==> src/rtl/mem_subword_ctrl.sv <==
// Sub-word load/store sequencer in front of a 32-bit word memory.
// Sub-word stores do a read-modify-write through a one-word buffer.
module mem_subword_ctrl (
  input  logic        clock_me,
  input  logic        resetn,
  input  logic        req,
  input  logic        we,
  input  logic [1:0]  size,
  input  logic        sign_ext,
  input  logic [31:0] addr,
  input  logic [31:0] wdata,
  output logic [31:0] rdata,
  output logic        ready,
  output logic        busy,
  output logic        misalign,
  output logic [31:0] mem_addr,
  output logic        mem_wmem,
  output logic [31:0] mem_in,
  input  logic [31:0] mem_out
);

  typedef enum logic [1:0] {IDLE, RD, WR, DONE} state_t;

  state_t      state_q, state_d;
  logic        we_q, we_d;
  logic [1:0]  size_q, size_d;
  logic        sext_q, sext_d;
  logic [31:0] addr_q, addr_d;
  logic [31:0] wdata_q, wdata_d;
  logic        mis_q, mis_d;
  logic [31:0] buf_q, buf_d;

  logic        req_mis;
  logic [4:0]  boff;
  logic [31:0] shifted;
  logic [7:0]  lane_b;
  logic [15:0] lane_h;
  logic [31:0] ext;
  logic [31:0] merged;

  assign req_mis = (size == 2'b11) ||
                   (size == 2'b01 && addr[0]) ||
                   (size == 2'b10 && addr[1:0] != 2'b00);

  always_comb begin
    state_d = state_q;
    we_d    = we_q;
    size_d  = size_q;
    sext_d  = sext_q;
    addr_d  = addr_q;
    wdata_d = wdata_q;
    mis_d   = mis_q;
    buf_d   = buf_q;
    case (state_q)
      IDLE: if (req) begin
        we_d    = we;
        size_d  = size;
        sext_d  = sign_ext;
        addr_d  = addr;
        wdata_d = wdata;
        mis_d   = req_mis;
        if (req_mis)                    state_d = DONE;
        else if (!we || size != 2'b10)  state_d = RD;
        else                            state_d = WR;
      end
      RD: begin
        buf_d   = mem_out;
        state_d = we_q ? WR : DONE;
      end
      WR:      state_d = DONE;
      default: state_d = IDLE;
    endcase
  end

  always_ff @(posedge clock_me) begin
    if (!resetn) begin
      state_q <= IDLE;
      we_q    <= 1'b0;
      size_q  <= 2'b00;
      sext_q  <= 1'b0;
      addr_q  <= '0;
      wdata_q <= '0;
      mis_q   <= 1'b0;
      buf_q   <= '0;
    end else begin
      state_q <= state_d;
      we_q    <= we_d;
      size_q  <= size_d;
      sext_q  <= sext_d;
      addr_q  <= addr_d;
      wdata_q <= wdata_d;
      mis_q   <= mis_d;
      buf_q   <= buf_d;
    end
  end

  // Little-endian lane selection shared by load extract and store merge.
  assign boff    = {addr_q[1:0], 3'b000};
  assign shifted = buf_q >> boff;
  assign lane_b  = shifted[7:0];
  assign lane_h  = addr_q[1] ? buf_q[31:16] : buf_q[15:0];

  always_comb begin
    case (size_q)
      2'b00:   ext = {{24{sext_q & lane_b[7]}}, lane_b};
      2'b01:   ext = {{16{sext_q & lane_h[15]}}, lane_h};
      default: ext = buf_q;
    endcase
  end

  always_comb begin
    merged = buf_q;
    case (size_q)
      2'b00:   merged[boff +: 8] = wdata_q[7:0];
      2'b01:   if (addr_q[1]) merged[31:16] = wdata_q[15:0];
               else           merged[15:0]  = wdata_q[15:0];
      default: merged = wdata_q;
    endcase
  end

  assign busy     = (state_q != IDLE);
  assign ready    = (state_q == DONE) && resetn;
  assign misalign = ready && mis_q;
  assign rdata    = (ready && !we_q && !mis_q) ? ext : 32'h0;
  // Write port takes a word index, read port a byte address.
  assign mem_addr = (state_q == RD) ? {addr_q[31:2], 2'b00} :
                    (state_q == WR) ? (addr_q >> 2) : 32'h0;
  assign mem_wmem = (state_q == WR) && resetn;
  assign mem_in   = (state_q == WR) ? merged : 32'h0;

endmodule
==> config.mk <==
export PLATFORM = ihp-sg13g2
export DESIGN_NAME = mem_subword_ctrl
export DESIGN_NICKNAME = d
export VERILOG_FILES = /design/src/rtl/mem_subword_ctrl.sv
export SDC_FILE = /design/constraint.sdc
export NUM_CORES = 1
export LEC_CHECK = 0
export BUFFER_PORTS_ARGS = -buffer_cell sg13g2_buf_2
export CAP_MARGIN = 40
export CORE_MARGIN = 35
export CORE_UTILIZATION = 49
export CTS_BUF_LIST = sg13g2_buf_4 sg13g2_buf_8
export DETAILED_ROUTE_END_ITERATION = 8
export GPL_TIMING_DRIVEN = 0
export HOLD_SLACK_MARGIN = 0.1
export MAX_ROUTING_LAYER = Metal4
export PLACE_DENSITY = 0.79
export SYNTH_ARGS = -nofsm -noshare
export SYNTH_HDL_FRONTEND = slang
export SYNTH_SLANG_ARGS = --single-unit
==> constraint.sdc <==
create_clock -name clock_me -period 1.08 [get_ports clock_me]
set_input_delay 0.108 -clock clock_me [delete_from_list [all_inputs] [get_ports clock_me]]
set_output_delay 0.108 -clock clock_me [all_outputs]
set_load 0.03 [all_outputs]
==> reports/qor.txt, run 1 <==
GLOBAL ROUTING
------------------------------------------------------------------------------
Initial antenna violation count                                              0
Pin count of the biggest net entering global routing                        17

SYNTH
------------------------------------------------------------------------------
Synthesized flop and latch total                                           103
Cell count after synthesis                                                 808
Mux contribution to synthesized area                                    0.0144
Synth Area per Inst                                                   14.0 µm²
Netlist area before placement                                       11,300 µm²
Fraction of synthesized cell area in xor and xnor cells                      0
Post-synth top area share                                                0.447
Top post-synthesis cells by area                                  sg13g2_dfrbpq_1 45%, sg13g2_a21oi_1 12%, sg13g2_nand2_1 9.6%, sg13g2_a22oi_1 7.3%, sg13g2_nand3_1 6.3%
Simple-gate share of the synthesized area                                0.240
Post-synthesis sequential area ratio                                     0.447
Post-synthesis cell type count                                              28
Synthesized-area fraction occupied by ao, oa, aoi and oai cells          0.221
Top cell type by total area after synthesis                       sg13g2_dfrbpq_1
Number of warnings printed during yosys synthesis                            1
Main combinational cell family by area after synthesis            simple AND/OR/NAND/NOR gates

CLOCKING
------------------------------------------------------------------------------
TritonCTS Sinks                                                            103
Maximum buffer depth of the clock tree                                       2
Inserted Clock Buffers                                                      17
H-tree levels                                                                4
Clock Tree Root                                                   sg13g2_buf_8

OUTCOME
------------------------------------------------------------------------------
Stage where the run ended                                              5_1_grt
Status                                                            did not finish
Error text reported by the tool                                   [ERROR DPL-0033] detailed placement checks failed during check placement.

PLACEMENT
------------------------------------------------------------------------------
Final Wtd Congestion                                                     0.728
Number of buffer cells added on primary ports                              201
Worst slack at placement                                             -0.571 ns
Detailed placer's ending HPWL                                        30,700 µm
Dpl cells                                                                1,179

STA
------------------------------------------------------------------------------
Type of the worst endpoint after the last repair                  top-level output
Critical endpoint after global-route timing repair                  mem_in[12]

DIE
------------------------------------------------------------------------------
Number of rows created at floorplan                                         39
Die width                                                               222 µm
Die height                                                              222 µm
Initial standard-cell utilization of the core                            0.506
IO Count                                                                   203

==> cell usage after synthesis (all sizes together) <==
library cell,number
tiehi,1
and2,14
a21o,4
nand3b,2
or3,1
nand2,150
inv,36
nand2b,37
nor4,1
nand3,78
a21oi,155
nor3,5
nor2b,14
and4,1
nor2,4
and3,9
or2,4
buf,80
a22oi,76
o21ai,24
dfrbpq,103
mux2,9
==> timing repair <==
action                                 4_1_cts
hold buffers                               101
gates cloned                                 0
pin swaps                                  154
resized for setup                          573
setup buffers                               76
setup endpoints to repair                  199
endpoints found under the hold margin      101
==> metrics by stage <==
step,area [µm²],hold WS [ns]
global placement,14100,0.276
detailed placement,14600,0.279
floorplan,12200,0.195
CTS,21300,0.167
==> logic make-up after synthesis <==
family                 count (synthesis)
multiplexers                           9
flip-flops                           103
buffers and inverters                116
other                                  1
AO/OA/AOI/OAI                        259
AND/OR/NAND/NOR                      320
==> inputs of run 2 (changes only) <==
--- a/config.mk
+++ b/config.mk
@@ -8,13 +8,10 @@
 export BUFFER_PORTS_ARGS = -buffer_cell sg13g2_buf_2
 export CAP_MARGIN = 40
 export CORE_MARGIN = 35
-export CORE_UTILIZATION = 49
-export CTS_BUF_LIST = sg13g2_buf_4 sg13g2_buf_8
+export CORE_UTILIZATION = 40
 export DETAILED_ROUTE_END_ITERATION = 8
 export GPL_TIMING_DRIVEN = 0
-export HOLD_SLACK_MARGIN = 0.1
-export MAX_ROUTING_LAYER = Metal4
-export PLACE_DENSITY = 0.79
+export PLACE_DENSITY_LB_ADDON = 0.15
 export SYNTH_ARGS = -nofsm -noshare
 export SYNTH_HDL_FRONTEND = slang
 export SYNTH_SLANG_ARGS = --single-unit
==> constraint.sdc (replaced) <==
create_clock -name clock_me -period 1.4 [get_ports clock_me]
set_input_delay 0.14 -clock clock_me [delete_from_list [all_inputs] [get_ports clock_me]]
set_output_delay 0.14 -clock clock_me [all_outputs]
set_load 0.03 [all_outputs]
==> reports/qor.txt, run 2 <==
SYNTH
-------------------------------------------------------------------------------------
Netlist area before placement                                              11,300 µm²   unchanged
Top post-synthesis cells by area                                         sg13g2_dfrbpq_1 45%, sg13g2_a21oi_1 12%, sg13g2_nand2_1 9.6%, sg13g2_a22oi_1 7.3%, sg13g2_nand3_1 6.3%
Post-synthesis sequential area ratio                                            0.447   unchanged
Post-synthesis cell type count                                                     28   unchanged
Leading post-synthesis cells by instance count                           155 x sg13g2_a21oi_1, 150 x sg13g2_nand2_1, 103 x sg13g2_dfrbpq_1
Synthesized flop and latch total                                                  103   unchanged
Cell count after synthesis                                                        808   unchanged
Most frequent cell after synthesis                                       sg13g2_a21oi_1
Synth Area per Inst                                                          14.0 µm²   unchanged
Post-synth top area share                                                       0.447   unchanged
Number of warnings printed during yosys synthesis                                   1   unchanged
Top cell type by total area after synthesis                              sg13g2_dfrbpq_1
Flip-flop cell with the highest count after synthesis                    sg13g2_dfrbpq_1

ROUTE
-------------------------------------------------------------------------------------
Detailed-router iteration count before antenna repair                               4
Average wire length per cell after detail routing                             32.1 µm
Wire length after detailed routing                                          42,700 µm
Detailed router's first-iteration violation count                                 494
Detail Route Antenna Nets                                                           0
Via count                                                                       7,680
Vias per Instance                                                                5.78
Number of design rule violations left after detail routing                          0

STA
-------------------------------------------------------------------------------------
Worst slack on hold paths                                                   0.0141 ns
Share of the clock period used by the worst path                                 1.12
Worst-case clock skew                                                      0.00477 ns
Highest clock rate                                                            637 MHz
Number of hold-slack violations in the final timing report                          0
Fin. max-slew vios                                                                  0
Max-slew headroom at the worst pin                                              0.900
Setup ws final                                                              -0.169 ns
Final critical path time including I/O delays and setup                       1.57 ns
Max-fanout violation count                                                          1
Worst Tran Pin Value                                                         0.251 ns
Unrepaired setup endpoints after global routing                                  true
Final count of negative-setup-slack endpoints                                      64

CELLS AND AREA
-------------------------------------------------------------------------------------
Count of fill cells added during filler insertion                               1,247
Number of diodes added for antenna fixing                                           0
Registers with the most flip-flops                                       addr_q x32, buf_q x32, wdata_q x32
Layout Area Growth over Synthesis                                               70.9%
Final standard cell count with taps included and fillers excluded               1,329
Fraction of final layout cells sized beyond drive strength 1                    0.312
Most frequent standard cell in the layout excluding fill and tap cells   sg13g2_buf_2
Layout net count                                                                1,425
Most frequent cells in the layout                                        149 x sg13g2_buf_2, 115 x sg13g2_a21oi_1, 113 x sg13g2_buf_1
Final cell area excluding filler cells                                     19,300 µm²

CLOCKING
-------------------------------------------------------------------------------------
H-tree levels                                                                       4   unchanged
Clock tree from TritonCTS                                                        done
Clock Tree Root                                                          sg13g2_buf_8
TritonCTS Sinks                                                                   103   unchanged
Clock latency on the worst-skew pair                                          0.31 ns
Maximum buffer depth of the clock tree                                              2   unchanged
Clock-pin slew on the worst setup and hold paths                              0.03 ns
Inserted Clock Buffers                                                             17   unchanged

SETUP PATH
-------------------------------------------------------------------------------------
Arrival time reported for the critical path endpoint                          1.43 ns
Critical path startpoint category                                                flop
Critical path endpoint category                                            output pin
CP Class                                                                      reg2out
Critical path fanouts, max                                                          7
Required time worst endpoint                                                  1.26 ns

POWER AND IR DROP
-------------------------------------------------------------------------------------
Max VDD drop                                                                  23.9 mV
Total power draw                                                              8.96 mW
Proportion of power drawn by the clock network                                  0.299
Power per Cell Area                                                        464 nW/µm²
Net load switching power                                                      2.01 mW
Power share of the sequential group                                             0.494
Combinational fraction of design power                                          0.208
Static power due to leakage                                                    699 nW
Pint                                                                          6.95 mW
Switching Share                                                                 0.224

GLOBAL ROUTING
-------------------------------------------------------------------------------------
Pin count of the biggest net entering global routing                               17
Via count of the first global-routing pass                                      7,610
Initial antenna violation count                                                     0
Global routing usage summed across all routing layers                          0.0936
First-pass GRT wire length                                                  59,400 µm
Remaining global-route overflow                                                     0

PLACEMENT
-------------------------------------------------------------------------------------
Placed Area                                                                14,400 µm²   -1.3%
Number of buffer cells added on primary ports                                     201   unchanged
Detailed placer's ending HPWL                                               31,500 µm   +2.8%
Dpl cells                                                                       1,179   unchanged
Final Wtd Congestion                                                            0.562   -23%
Worst slack at placement                                                    -0.260 ns   +0.311 ns

DIE
-------------------------------------------------------------------------------------
Number of tap cells inserted                                                        0
Number of rows created at floorplan                                                43   +10%
Die width                                                                      238 µm   +7.3%
Initial standard-cell utilization of the core                                   0.414   -0.0916
Placeable core region                                                      27,300 µm²
IO Count                                                                          203   unchanged
Die area                                                                   56,700 µm²
Die height                                                                     238 µm   +7.3%

WORST HOLD PATH
-------------------------------------------------------------------------------------
Classification of the worst-slack hold path                                    in2reg

RUN
-------------------------------------------------------------------------------------
Max-capacitance violation count                                                     0

OUTCOME
-------------------------------------------------------------------------------------
Status                                                                   finished, violations left
Failing checks                                                           max-fanout violations, negative setup slack

[run 2: cell counts after synthesis]
Identical to the previous run, type by type.
[run 2: layout make-up]
class / count / area, µm² / area share
Inverter: 36 / 209 / 0.0108
Timing Repair Buffer: 402 / 5820 / 0.301
Buffer: 71 / 913 / 0.0473
Multi-Input combinational cell: 588 / 5770 / 0.299
Tie cell: 103 / 748 / 0.0387
Clock buffer: 17 / 749 / 0.0388
Clock inverter: 9 / 49.0 / 0.00254
Sequential cell: 103 / 5060 / 0.262
[run 2: stage by stage]
stage	util	setup TNS, ns
after floorplan	-	0
after detailed placement	0.526	-11.91
after global placement	0.508	0
final	0.707	-6.05
after global routing	0.707	-11.10
after CTS	0.673	-5.34
[run 2: routing by layer]
layer   global-route usage  share of wire  wire length, µm  vias up
Metal3               0.149           0.44            18600      290
Metal2               0.231           0.51            21900     3571
Metal5                   0        0.00016                7        -
Metal1                   -              -                -     3817
Metal4             0.00321          0.051             2170        2
[run 2: worst paths after layout]
kind / startpoint / end / slack (ns) / cells after the start
setup reg to reg: state_q[1] / size_q[0] / 0.09 / 11
setup / recovery: size_q[1] / rdata[5] / -0.17 / 8
hold reg to reg: sext_q / sext_q / 0.30 / 2
hold / removal: wdata[7] / wdata_q[7] / 0.01 / 3
[run 2: power groups by stage]
stage	Sequential [mW]	Combinational, mW	Clock [mW]
3_5_place_dp	4.44	1.19	0
6_report	4.42	1.86	2.68
5_1_grt	4.44	1.99	2.83
4_1_cts	4.41	1.62	2.71
3_3_place_gp	4.44	1.10	0
2_1_floorplan	4.37	0.734	0
[run 2: worst max-delay path, stage by stage (launching register included)]
cell	delay (ns)
sg13g2_dfrbpq_2	0.19
sg13g2_buf_8	0.09
sg13g2_nand2b_1	0.15
sg13g2_nor3_2	0.11
sg13g2_buf_2	0.12
sg13g2_buf_1	0.09
sg13g2_a22oi_1	0.13
sg13g2_a21oi_2	0.11
sg13g2_buf_4	0.13
[run 2: kinds of logic after synthesis]
family          synth area share
simple gates               0.240
buf+inv                   0.0777
other cells             0.000642
compound gates             0.221
flops                      0.447
mux                       0.0144
[run 2: what timing repair did]
item | in CTS | in global routing
endpoints found under the setup margin | 121 | 110
pin swaps | 79 | 41
resized for setup | 301 | 105
endpoints found under the hold margin | 63 | 3
hold buffers | 63 | 3
setup buffers | 51 | 22
No activity file was read; power rests on OpenSTA's default activity.
==> inputs of run 3 (changes only) <==
--- a/config.mk
+++ b/config.mk
@@ -5,13 +5,15 @@
 export SDC_FILE = /design/constraint.sdc
 export NUM_CORES = 1
 export LEC_CHECK = 0
-export BUFFER_PORTS_ARGS = -buffer_cell sg13g2_buf_2
 export CAP_MARGIN = 40
 export CORE_MARGIN = 35
 export CORE_UTILIZATION = 40
 export DETAILED_ROUTE_END_ITERATION = 8
+export DONT_BUFFER_PORTS = 1
 export GPL_TIMING_DRIVEN = 0
+export HOLD_SLACK_MARGIN = 0.15
 export PLACE_DENSITY_LB_ADDON = 0.15
 export SYNTH_ARGS = -nofsm -noshare
 export SYNTH_HDL_FRONTEND = slang
 export SYNTH_SLANG_ARGS = --single-unit
+export TNS_END_PERCENT = 1
==> reports/qor.txt, run 3 (synthesis gave the netlist of run 2 again) <==
OUTCOME
-------------------------------------------------------------------------------------
Status                                                                   finished, violations left
Failing checks                                                           max-fanout violations, negative setup slack

CLOCKING
-------------------------------------------------------------------------------------
Clock tree from TritonCTS                                                        done
TritonCTS Sinks                                                                   103   unchanged
H-tree levels                                                                       4   unchanged
Maximum buffer depth of the clock tree                                              2   unchanged
Clock Tree Root                                                          sg13g2_buf_8
Clock latency on the worst-skew pair                                          0.30 ns   about the same
Clock-pin slew on the worst setup and hold paths                              0.03 ns   about the same
Inserted Clock Buffers                                                             17   unchanged

ROUTE
-------------------------------------------------------------------------------------
Wire length after detailed routing                                          38,600 µm   -9.7%
Average wire length per cell after detail routing                             34.3 µm   +6.7%
Vias per Instance                                                                6.06   +4.9%
Detailed router's first-iteration violation count                                 430   -13%
Via count                                                                       6,819   -11%
Detail Route Antenna Nets                                                           0   unchanged
Detailed-router iteration count before antenna repair                               5   +1
Number of design rule violations left after detail routing                          0   unchanged

PLACEMENT
-------------------------------------------------------------------------------------
Final Wtd Congestion                                                            0.565   +0.59%
Detailed placer's ending HPWL                                               30,600 µm   -3.0%
Placed Area                                                                12,500 µm²   -13%
Dpl cells                                                                         978   -17%
Number of buffer cells added on primary ports                                       0   -100%

DIE
-------------------------------------------------------------------------------------
Die height                                                                     238 µm   unchanged
Initial standard-cell utilization of the core                                   0.414   unchanged
IO Count                                                                          203   unchanged
Placeable core region                                                      27,300 µm²   unchanged
Die area                                                                   56,700 µm²   unchanged
Number of rows created at floorplan                                                43   unchanged
Die width                                                                      238 µm   unchanged
Number of tap cells inserted                                                        0   unchanged

STA
-------------------------------------------------------------------------------------
Final critical path time including I/O delays and setup                       1.67 ns   +0.0969 ns
Share of the clock period used by the worst path                                 1.19   +0.0692
Worst-case clock skew                                                      0.00563 ns   +0.000852 ns
Max-fanout violation count                                                          1   unchanged
Setup ws final                                                              -0.266 ns   -0.0969 ns
Worst Tran Pin Value                                                         0.500 ns   +0.249 ns
Max-slew headroom at the worst pin                                              0.801   -0.0995
Fin. max-slew vios                                                                  0   unchanged
Highest clock rate                                                            600 MHz   -5.8%
Unrepaired setup endpoints after global routing                                  true
Final count of negative-setup-slack endpoints                                      64   unchanged
Number of hold-slack violations in the final timing report                          0   unchanged
Setup TNS Final                                                              -9.17 ns   -3.13 ns

CELLS AND AREA
-------------------------------------------------------------------------------------
Registers with the most flip-flops                                       addr_q x32, buf_q x32, wdata_q x32
Most frequent cells in the layout                                        132 x sg13g2_nand2_1, 111 x sg13g2_a21oi_1, 103 x sg13g2_tiehi
Layout Area Growth over Synthesis                                               45.1%
Most frequent standard cell in the layout excluding fill and tap cells   sg13g2_nand2_1
Layout net count                                                                1,221   -14%
Number of diodes added for antenna fixing                                           0   unchanged
Fraction of final layout cells sized beyond drive strength 1                    0.177   -0.135
Final standard cell count with taps included and fillers excluded               1,125   -15%
Final cell area excluding filler cells                                     16,400 µm²   -15%

SETUP PATH
-------------------------------------------------------------------------------------
Maximum cell stage delay along the critical path                              0.40 ns   +0.21 ns
Timing endpoint of the critical path                                        rdata[14]
Flop-to-flop setup slack                                                      0.04 ns   -0.05 ns
Critical path endpoint category                                            output pin
Reg2reg start                                                              state_q[0]
Critical Path Most Common Cell                                           sg13g2_buf_8
Cell family with the largest share of critical-path delay                compound AO/OA/AOI/OAI gates
Critical path startpoint category                                                flop
Arrival time reported for the critical path endpoint                          1.53 ns   +0.10 ns
Worst r2r dst                                                              addr_q[22]
Number of buffer and inverter stages on the critical path                           4   unchanged
Path length in cells of the critical path                                           8   unchanged
Worst setup path startpoint                                                 addr_q[1]
Worst-case reg-to-reg path depth                                                   12   +1
Required time worst endpoint                                                  1.26 ns   about the same
Cells along the critical path                                            buf_8 -> buf_16 -> nor2b_2 -> buf_2 -> buf_8 -> nand3_1 -> and2_1 -> o21ai_1
Cell with the biggest individual delay on the critical path              sg13g2_o21ai_1
Critical path fanouts, max                                                          7   unchanged
CP Class                                                                      reg2out

WORST HOLD PATH
-------------------------------------------------------------------------------------
Worst hold stages                                                                   4   +1
Classification of the worst-slack hold path                                    in2reg

RUN
-------------------------------------------------------------------------------------
Max-capacitance violation count                                                     0   unchanged

GLOBAL ROUTING
-------------------------------------------------------------------------------------
Via count of the first global-routing pass                                      6,936   -8.9%
Remaining global-route overflow                                                     0   unchanged
Global routing usage summed across all routing layers                          0.0879   -0.00571
First-pass GRT wire length                                                  55,400 µm   -6.8%
Pin count of the biggest net entering global routing                               17   unchanged
Initial antenna violation count                                                     0   unchanged

POWER AND IR DROP
-------------------------------------------------------------------------------------
Power per Cell Area                                                        524 nW/µm²   +13%
Static power due to leakage                                                    801 nW   +15%
Max VDD drop                                                                  8.25 mV   -66%

[run 3: cell count changes in the layout (fill, tap and decap cells not counted), sizes merged]
cell | before | now
dlygate4sd3 | 66 | 101
buf | 424 | 185
[run 3: per-layer routing]
layer   GRT usage  up-vias  routed length (µm)
Metal1          -     3409                   -
Metal5          0        -                   0
Metal3      0.145      190               17700
Metal4    0.00142        0                1300
Metal2      0.212     3220               19600
[run 3: how the worst min path moves through the flow]
stage,endpoint,slack [ns],from
2_1_floorplan,mis_q,0.23,resetn
3_3_place_gp,mis_q,0.23,resetn
3_5_place_dp,mis_q,0.23,resetn
4_1_cts,addr_q[19],0.27,req
5_1_grt,wdata_q[25],0.29,req
6_report,addr_q[19],0.30,req
[run 3: metrics by stage]
step	util	setup WS [ns]	hold WS, ns	power, mW
2_1_floorplan	-	0.163	0.227	5.11
3_3_place_gp	0.441	-0.0825	0.232	5.40
3_5_place_dp	0.459	-0.321	0.232	5.48
4_1_cts	0.593	-0.245	0.272	8.57
5_1_grt	0.601	-0.304	0.289	8.90
6_report	0.601	-0.266	0.295	8.60
[run 3: worst reg2reg max path: cells and delay by family (launching register included)]
kind | cells | stage delay, ns
AO/OA/AOI/OAI | 1 | 0.07
buffers and inverters | 8 | 0.74
AND/OR/NAND/NOR | 3 | 0.24
flip-flops | 1 | 0.18
[run 3: where the power goes]
group / total [mW] / switching (mW) / internal, mW
clock: 2.64 / 0.912 / 1.73
sequential: 4.41 / 0.150 / 4.26
combinational: 1.55 / 0.820 / 0.725
[run 3: what timing repair did]
item,4_1_cts,5_1_grt
gates resized for setup,194,30
endpoints found under the hold margin,103,0
pin swaps,69,21
endpoints found under the setup margin,122,106
hold buffers,101,0
setup buffers,20,3
[run 3: final cells by class]
| class | count | area, µm² |
|---|---|---|
| Tie cell | 103 | 748 |
| Multi-Input combinational cell | 588 | 5710 |
| Timing Repair Buffer | 191 | 2920 |
| Buffer | 78 | 927 |
| Fill cell | 1472 | 10900 |
| Sequential cell | 103 | 5050 |
| Inverter | 36 | 250 |
| Clock buffer | 17 | 749 |
| Clock inverter | 9 | 49.0 |
==> inputs of run 4 (changes only) <==
--- a/config.mk
+++ b/config.mk
@@ -8,6 +8,7 @@
 export CAP_MARGIN = 40
 export CORE_MARGIN = 35
 export CORE_UTILIZATION = 40
+export CTS_BUF_LIST = sg13g2_buf_4 sg13g2_buf_8
 export DETAILED_ROUTE_END_ITERATION = 8
 export DONT_BUFFER_PORTS = 1
 export GPL_TIMING_DRIVEN = 0
==> reports/qor.txt, run 4 (synthesis gave the netlist of run 2 again) <==
OUTCOME
-------------------------------------------------------------------------------------
Status                                                                   finished, violations left
Failing checks                                                           max-fanout violations, negative setup slack

STA
-------------------------------------------------------------------------------------
Worst Tran Pin Value                                                         0.477 ns   -0.0227 ns
Final count of negative-setup-slack endpoints                                      57   -11%
Number of hold-slack violations in the final timing report                          0   unchanged
Worst-case clock skew                                                      0.00698 ns   +0.00135 ns
Setup TNS Final                                                              -2.87 ns   +6.31 ns
Setup ws final                                                              -0.123 ns   +0.143 ns
Max-slew headroom at the worst pin                                              0.810   +0.00904
Worst slack on hold paths                                                    0.209 ns   -0.0862 ns
Unrepaired setup endpoints after global routing                                  true
Max-fanout violation count                                                          1   unchanged
Highest clock rate                                                            656 MHz   +9.4%
Fin. max-slew vios                                                                  0   unchanged
Share of the clock period used by the worst path                                 1.09   -0.102
Final critical path time including I/O delays and setup                       1.52 ns   -0.143 ns

CELLS AND AREA
-------------------------------------------------------------------------------------
Count of fill cells added during filler insertion                               1,487   +1.0%
Final cell area excluding filler cells                                     16,200 µm²   -1.4%
Fraction of final layout cells sized beyond drive strength 1                    0.190   +0.0126
Most frequent cells in the layout                                        128 x sg13g2_nand2_1, 107 x sg13g2_a21oi_1, 103 x sg13g2_tiehi
Most frequent standard cell in the layout excluding fill and tap cells   sg13g2_nand2_1
Registers with the most flip-flops                                       addr_q x32, buf_q x32, wdata_q x32
Final standard cell count with taps included and fillers excluded               1,124   -0.089%
Number of diodes added for antenna fixing                                           0   unchanged
Layout net count                                                                1,220   -0.082%
Layout Area Growth over Synthesis                                               43.1%

SETUP PATH
-------------------------------------------------------------------------------------
Required time worst endpoint                                                  1.26 ns   about the same
Cells along the critical path                                            buf_8 -> buf_16 -> nor2b_2 -> buf_2 -> a21o_1 -> a22oi_1 -> o21ai_1
CP Class                                                                      reg2out
Cell with the biggest individual delay on the critical path              sg13g2_o21ai_1
Critical path fanouts, max                                                          7   unchanged
Maximum cell stage delay along the critical path                              0.39 ns   about the same
Critical path endpoint category                                            output pin
Cell family with the largest share of critical-path delay                compound AO/OA/AOI/OAI gates
Arrival time reported for the critical path endpoint                          1.38 ns   -0.15 ns
Critical path startpoint category                                                flop
Number of buffer and inverter stages on the critical path                           3   -1

GLOBAL ROUTING
-------------------------------------------------------------------------------------
First-pass GRT wire length                                                  55,600 µm   +0.39%
Remaining global-route overflow                                                     0   unchanged
Initial antenna violation count                                                     0   unchanged
Via count of the first global-routing pass                                      6,956   +0.29%
Global routing usage summed across all routing layers                          0.0883   +0.000382
Pin count of the biggest net entering global routing                               17   unchanged

PLACEMENT
-------------------------------------------------------------------------------------
Detailed placer's ending HPWL                                               30,600 µm   unchanged
Dpl cells                                                                         978   unchanged
Placed Area                                                                12,500 µm²   unchanged
Final Wtd Congestion                                                            0.565   unchanged
Number of buffer cells added on primary ports                                       0   unchanged

CLOCKING
-------------------------------------------------------------------------------------
TritonCTS Sinks                                                                   103   unchanged
Clock-pin slew on the worst setup and hold paths                              0.03 ns   about the same
Inserted Clock Buffers                                                             17   unchanged
Clock latency on the worst-skew pair                                          0.24 ns   -0.06 ns
H-tree levels                                                                       4   unchanged
Clock Tree Root                                                          sg13g2_buf_8
Clock tree from TritonCTS                                                        done
Maximum buffer depth of the clock tree                                              2   unchanged

WORST HOLD PATH
-------------------------------------------------------------------------------------
Classification of the worst-slack hold path                                    in2reg

ROUTE
-------------------------------------------------------------------------------------
Detailed-router iteration count before antenna repair                               4   -1
Detail Route Antenna Nets                                                           0   unchanged
Vias per Instance                                                                6.06   about the same
Via count                                                                       6,812   -0.10%
Number of design rule violations left after detail routing                          0   unchanged
Wire length after detailed routing                                          38,900 µm   +0.94%
Average wire length per cell after detail routing                             34.6 µm   +1.0%
Detailed router's first-iteration violation count                                 393   -8.6%

DIE
-------------------------------------------------------------------------------------
Placeable core region                                                      27,300 µm²   unchanged
Die width                                                                      238 µm   unchanged
IO Count                                                                          203   unchanged
Number of tap cells inserted                                                        0   unchanged
Number of rows created at floorplan                                                43   unchanged
Die area                                                                   56,700 µm²   unchanged
Initial standard-cell utilization of the core                                   0.414   unchanged
Die height                                                                     238 µm   unchanged

RUN
-------------------------------------------------------------------------------------
Max-capacitance violation count                                                     0   unchanged

POWER AND IR DROP
-------------------------------------------------------------------------------------
Static power due to leakage                                                    810 nW   +1.1%
Power per Cell Area                                                        474 nW/µm²   -9.7%
Max VDD drop                                                                  12.0 mV   +46%

run 4: cell types whose count changed in the layout (fill, tap and decap cells not counted), moves of 5 or more:
cell           before  now
sg13g2_buf_1       98   91
sg13g2_buf_16      29   15
sg13g2_buf_8       24   40
sg13g2_inv_2       30   25
run 4: per-stage QoR:
step	utilization	power, mW	worst slack, ns
6_report	0.593	7.66	-0.123
5_1_grt	0.593	7.94	-0.187
4_1_cts	0.579	7.56	-0.178
3_5_place_dp	0.459	5.48	-0.321
3_3_place_gp	0.441	5.40	-0.0825
2_1_floorplan	-	5.11	0.163
run 4: final timing paths:
| kind | from | to | slack (ns) | depth (start not counted) |
|---|---|---|---|---|
| worst min-delay path | size[0] | state_q[1] | 0.21 | 4 |
| worst min register to register | wdata_q[19] | wdata_q[19] | 0.30 | 2 |
| worst max-delay path | addr_q[1] | rdata[15] | -0.12 | 7 |
| worst max register to register | state_q[0] | addr_q[22] | 0.07 | 12 |
run 4: worst min-delay path: stages:
cell	delay, ns
sg13g2_nor3_1	0.04
sg13g2_nand2b_1	0.04
sg13g2_nand3_1	0.08
sg13g2_a21oi_1	0.08
run 4: cell type report:
| type | count | area (µm²) | area share |
|---|---|---|---|
| tie cells | 103 | 748 | 0.0462 |
| clock inverters | 9 | 49.0 | 0.00303 |
| clock buffers | 17 | 401 | 0.0248 |
| repair buffers | 192 | 3020 | 0.186 |
| plain buffers | 76 | 911 | 0.0563 |
| inverters | 36 | 247 | 0.0153 |
| multi-input cells | 588 | 5750 | 0.355 |
| flip-flops and latches | 103 | 5060 | 0.313 |
run 4: routing by layer:
metal | routed length (µm) | up-vias | GRT usage
Metal5 | 24 | - | 0
Metal4 | 1160 | 4 | 0.00112
Metal2 | 20000 | 3218 | 0.212
Metal3 | 17700 | 183 | 0.146
Metal1 | - | 3407 | -
run 4: report_power, final:
| part | switching (mW) | internal, mW |
|---|---|---|
| logic | 0.829 | 0.739 |
| registers | 0.151 | 4.26 |
| clock network | 0.777 | 0.906 |
| total | 1.76 | 5.90 |
run 4: what timing repair did:
item,in CTS,in global routing
endpoints found under the hold margin,103,0
gates resized for setup,199,49
hold buffers,101,0
pin swaps,46,39
setup buffers,17,8
setup endpoints to repair,120,120
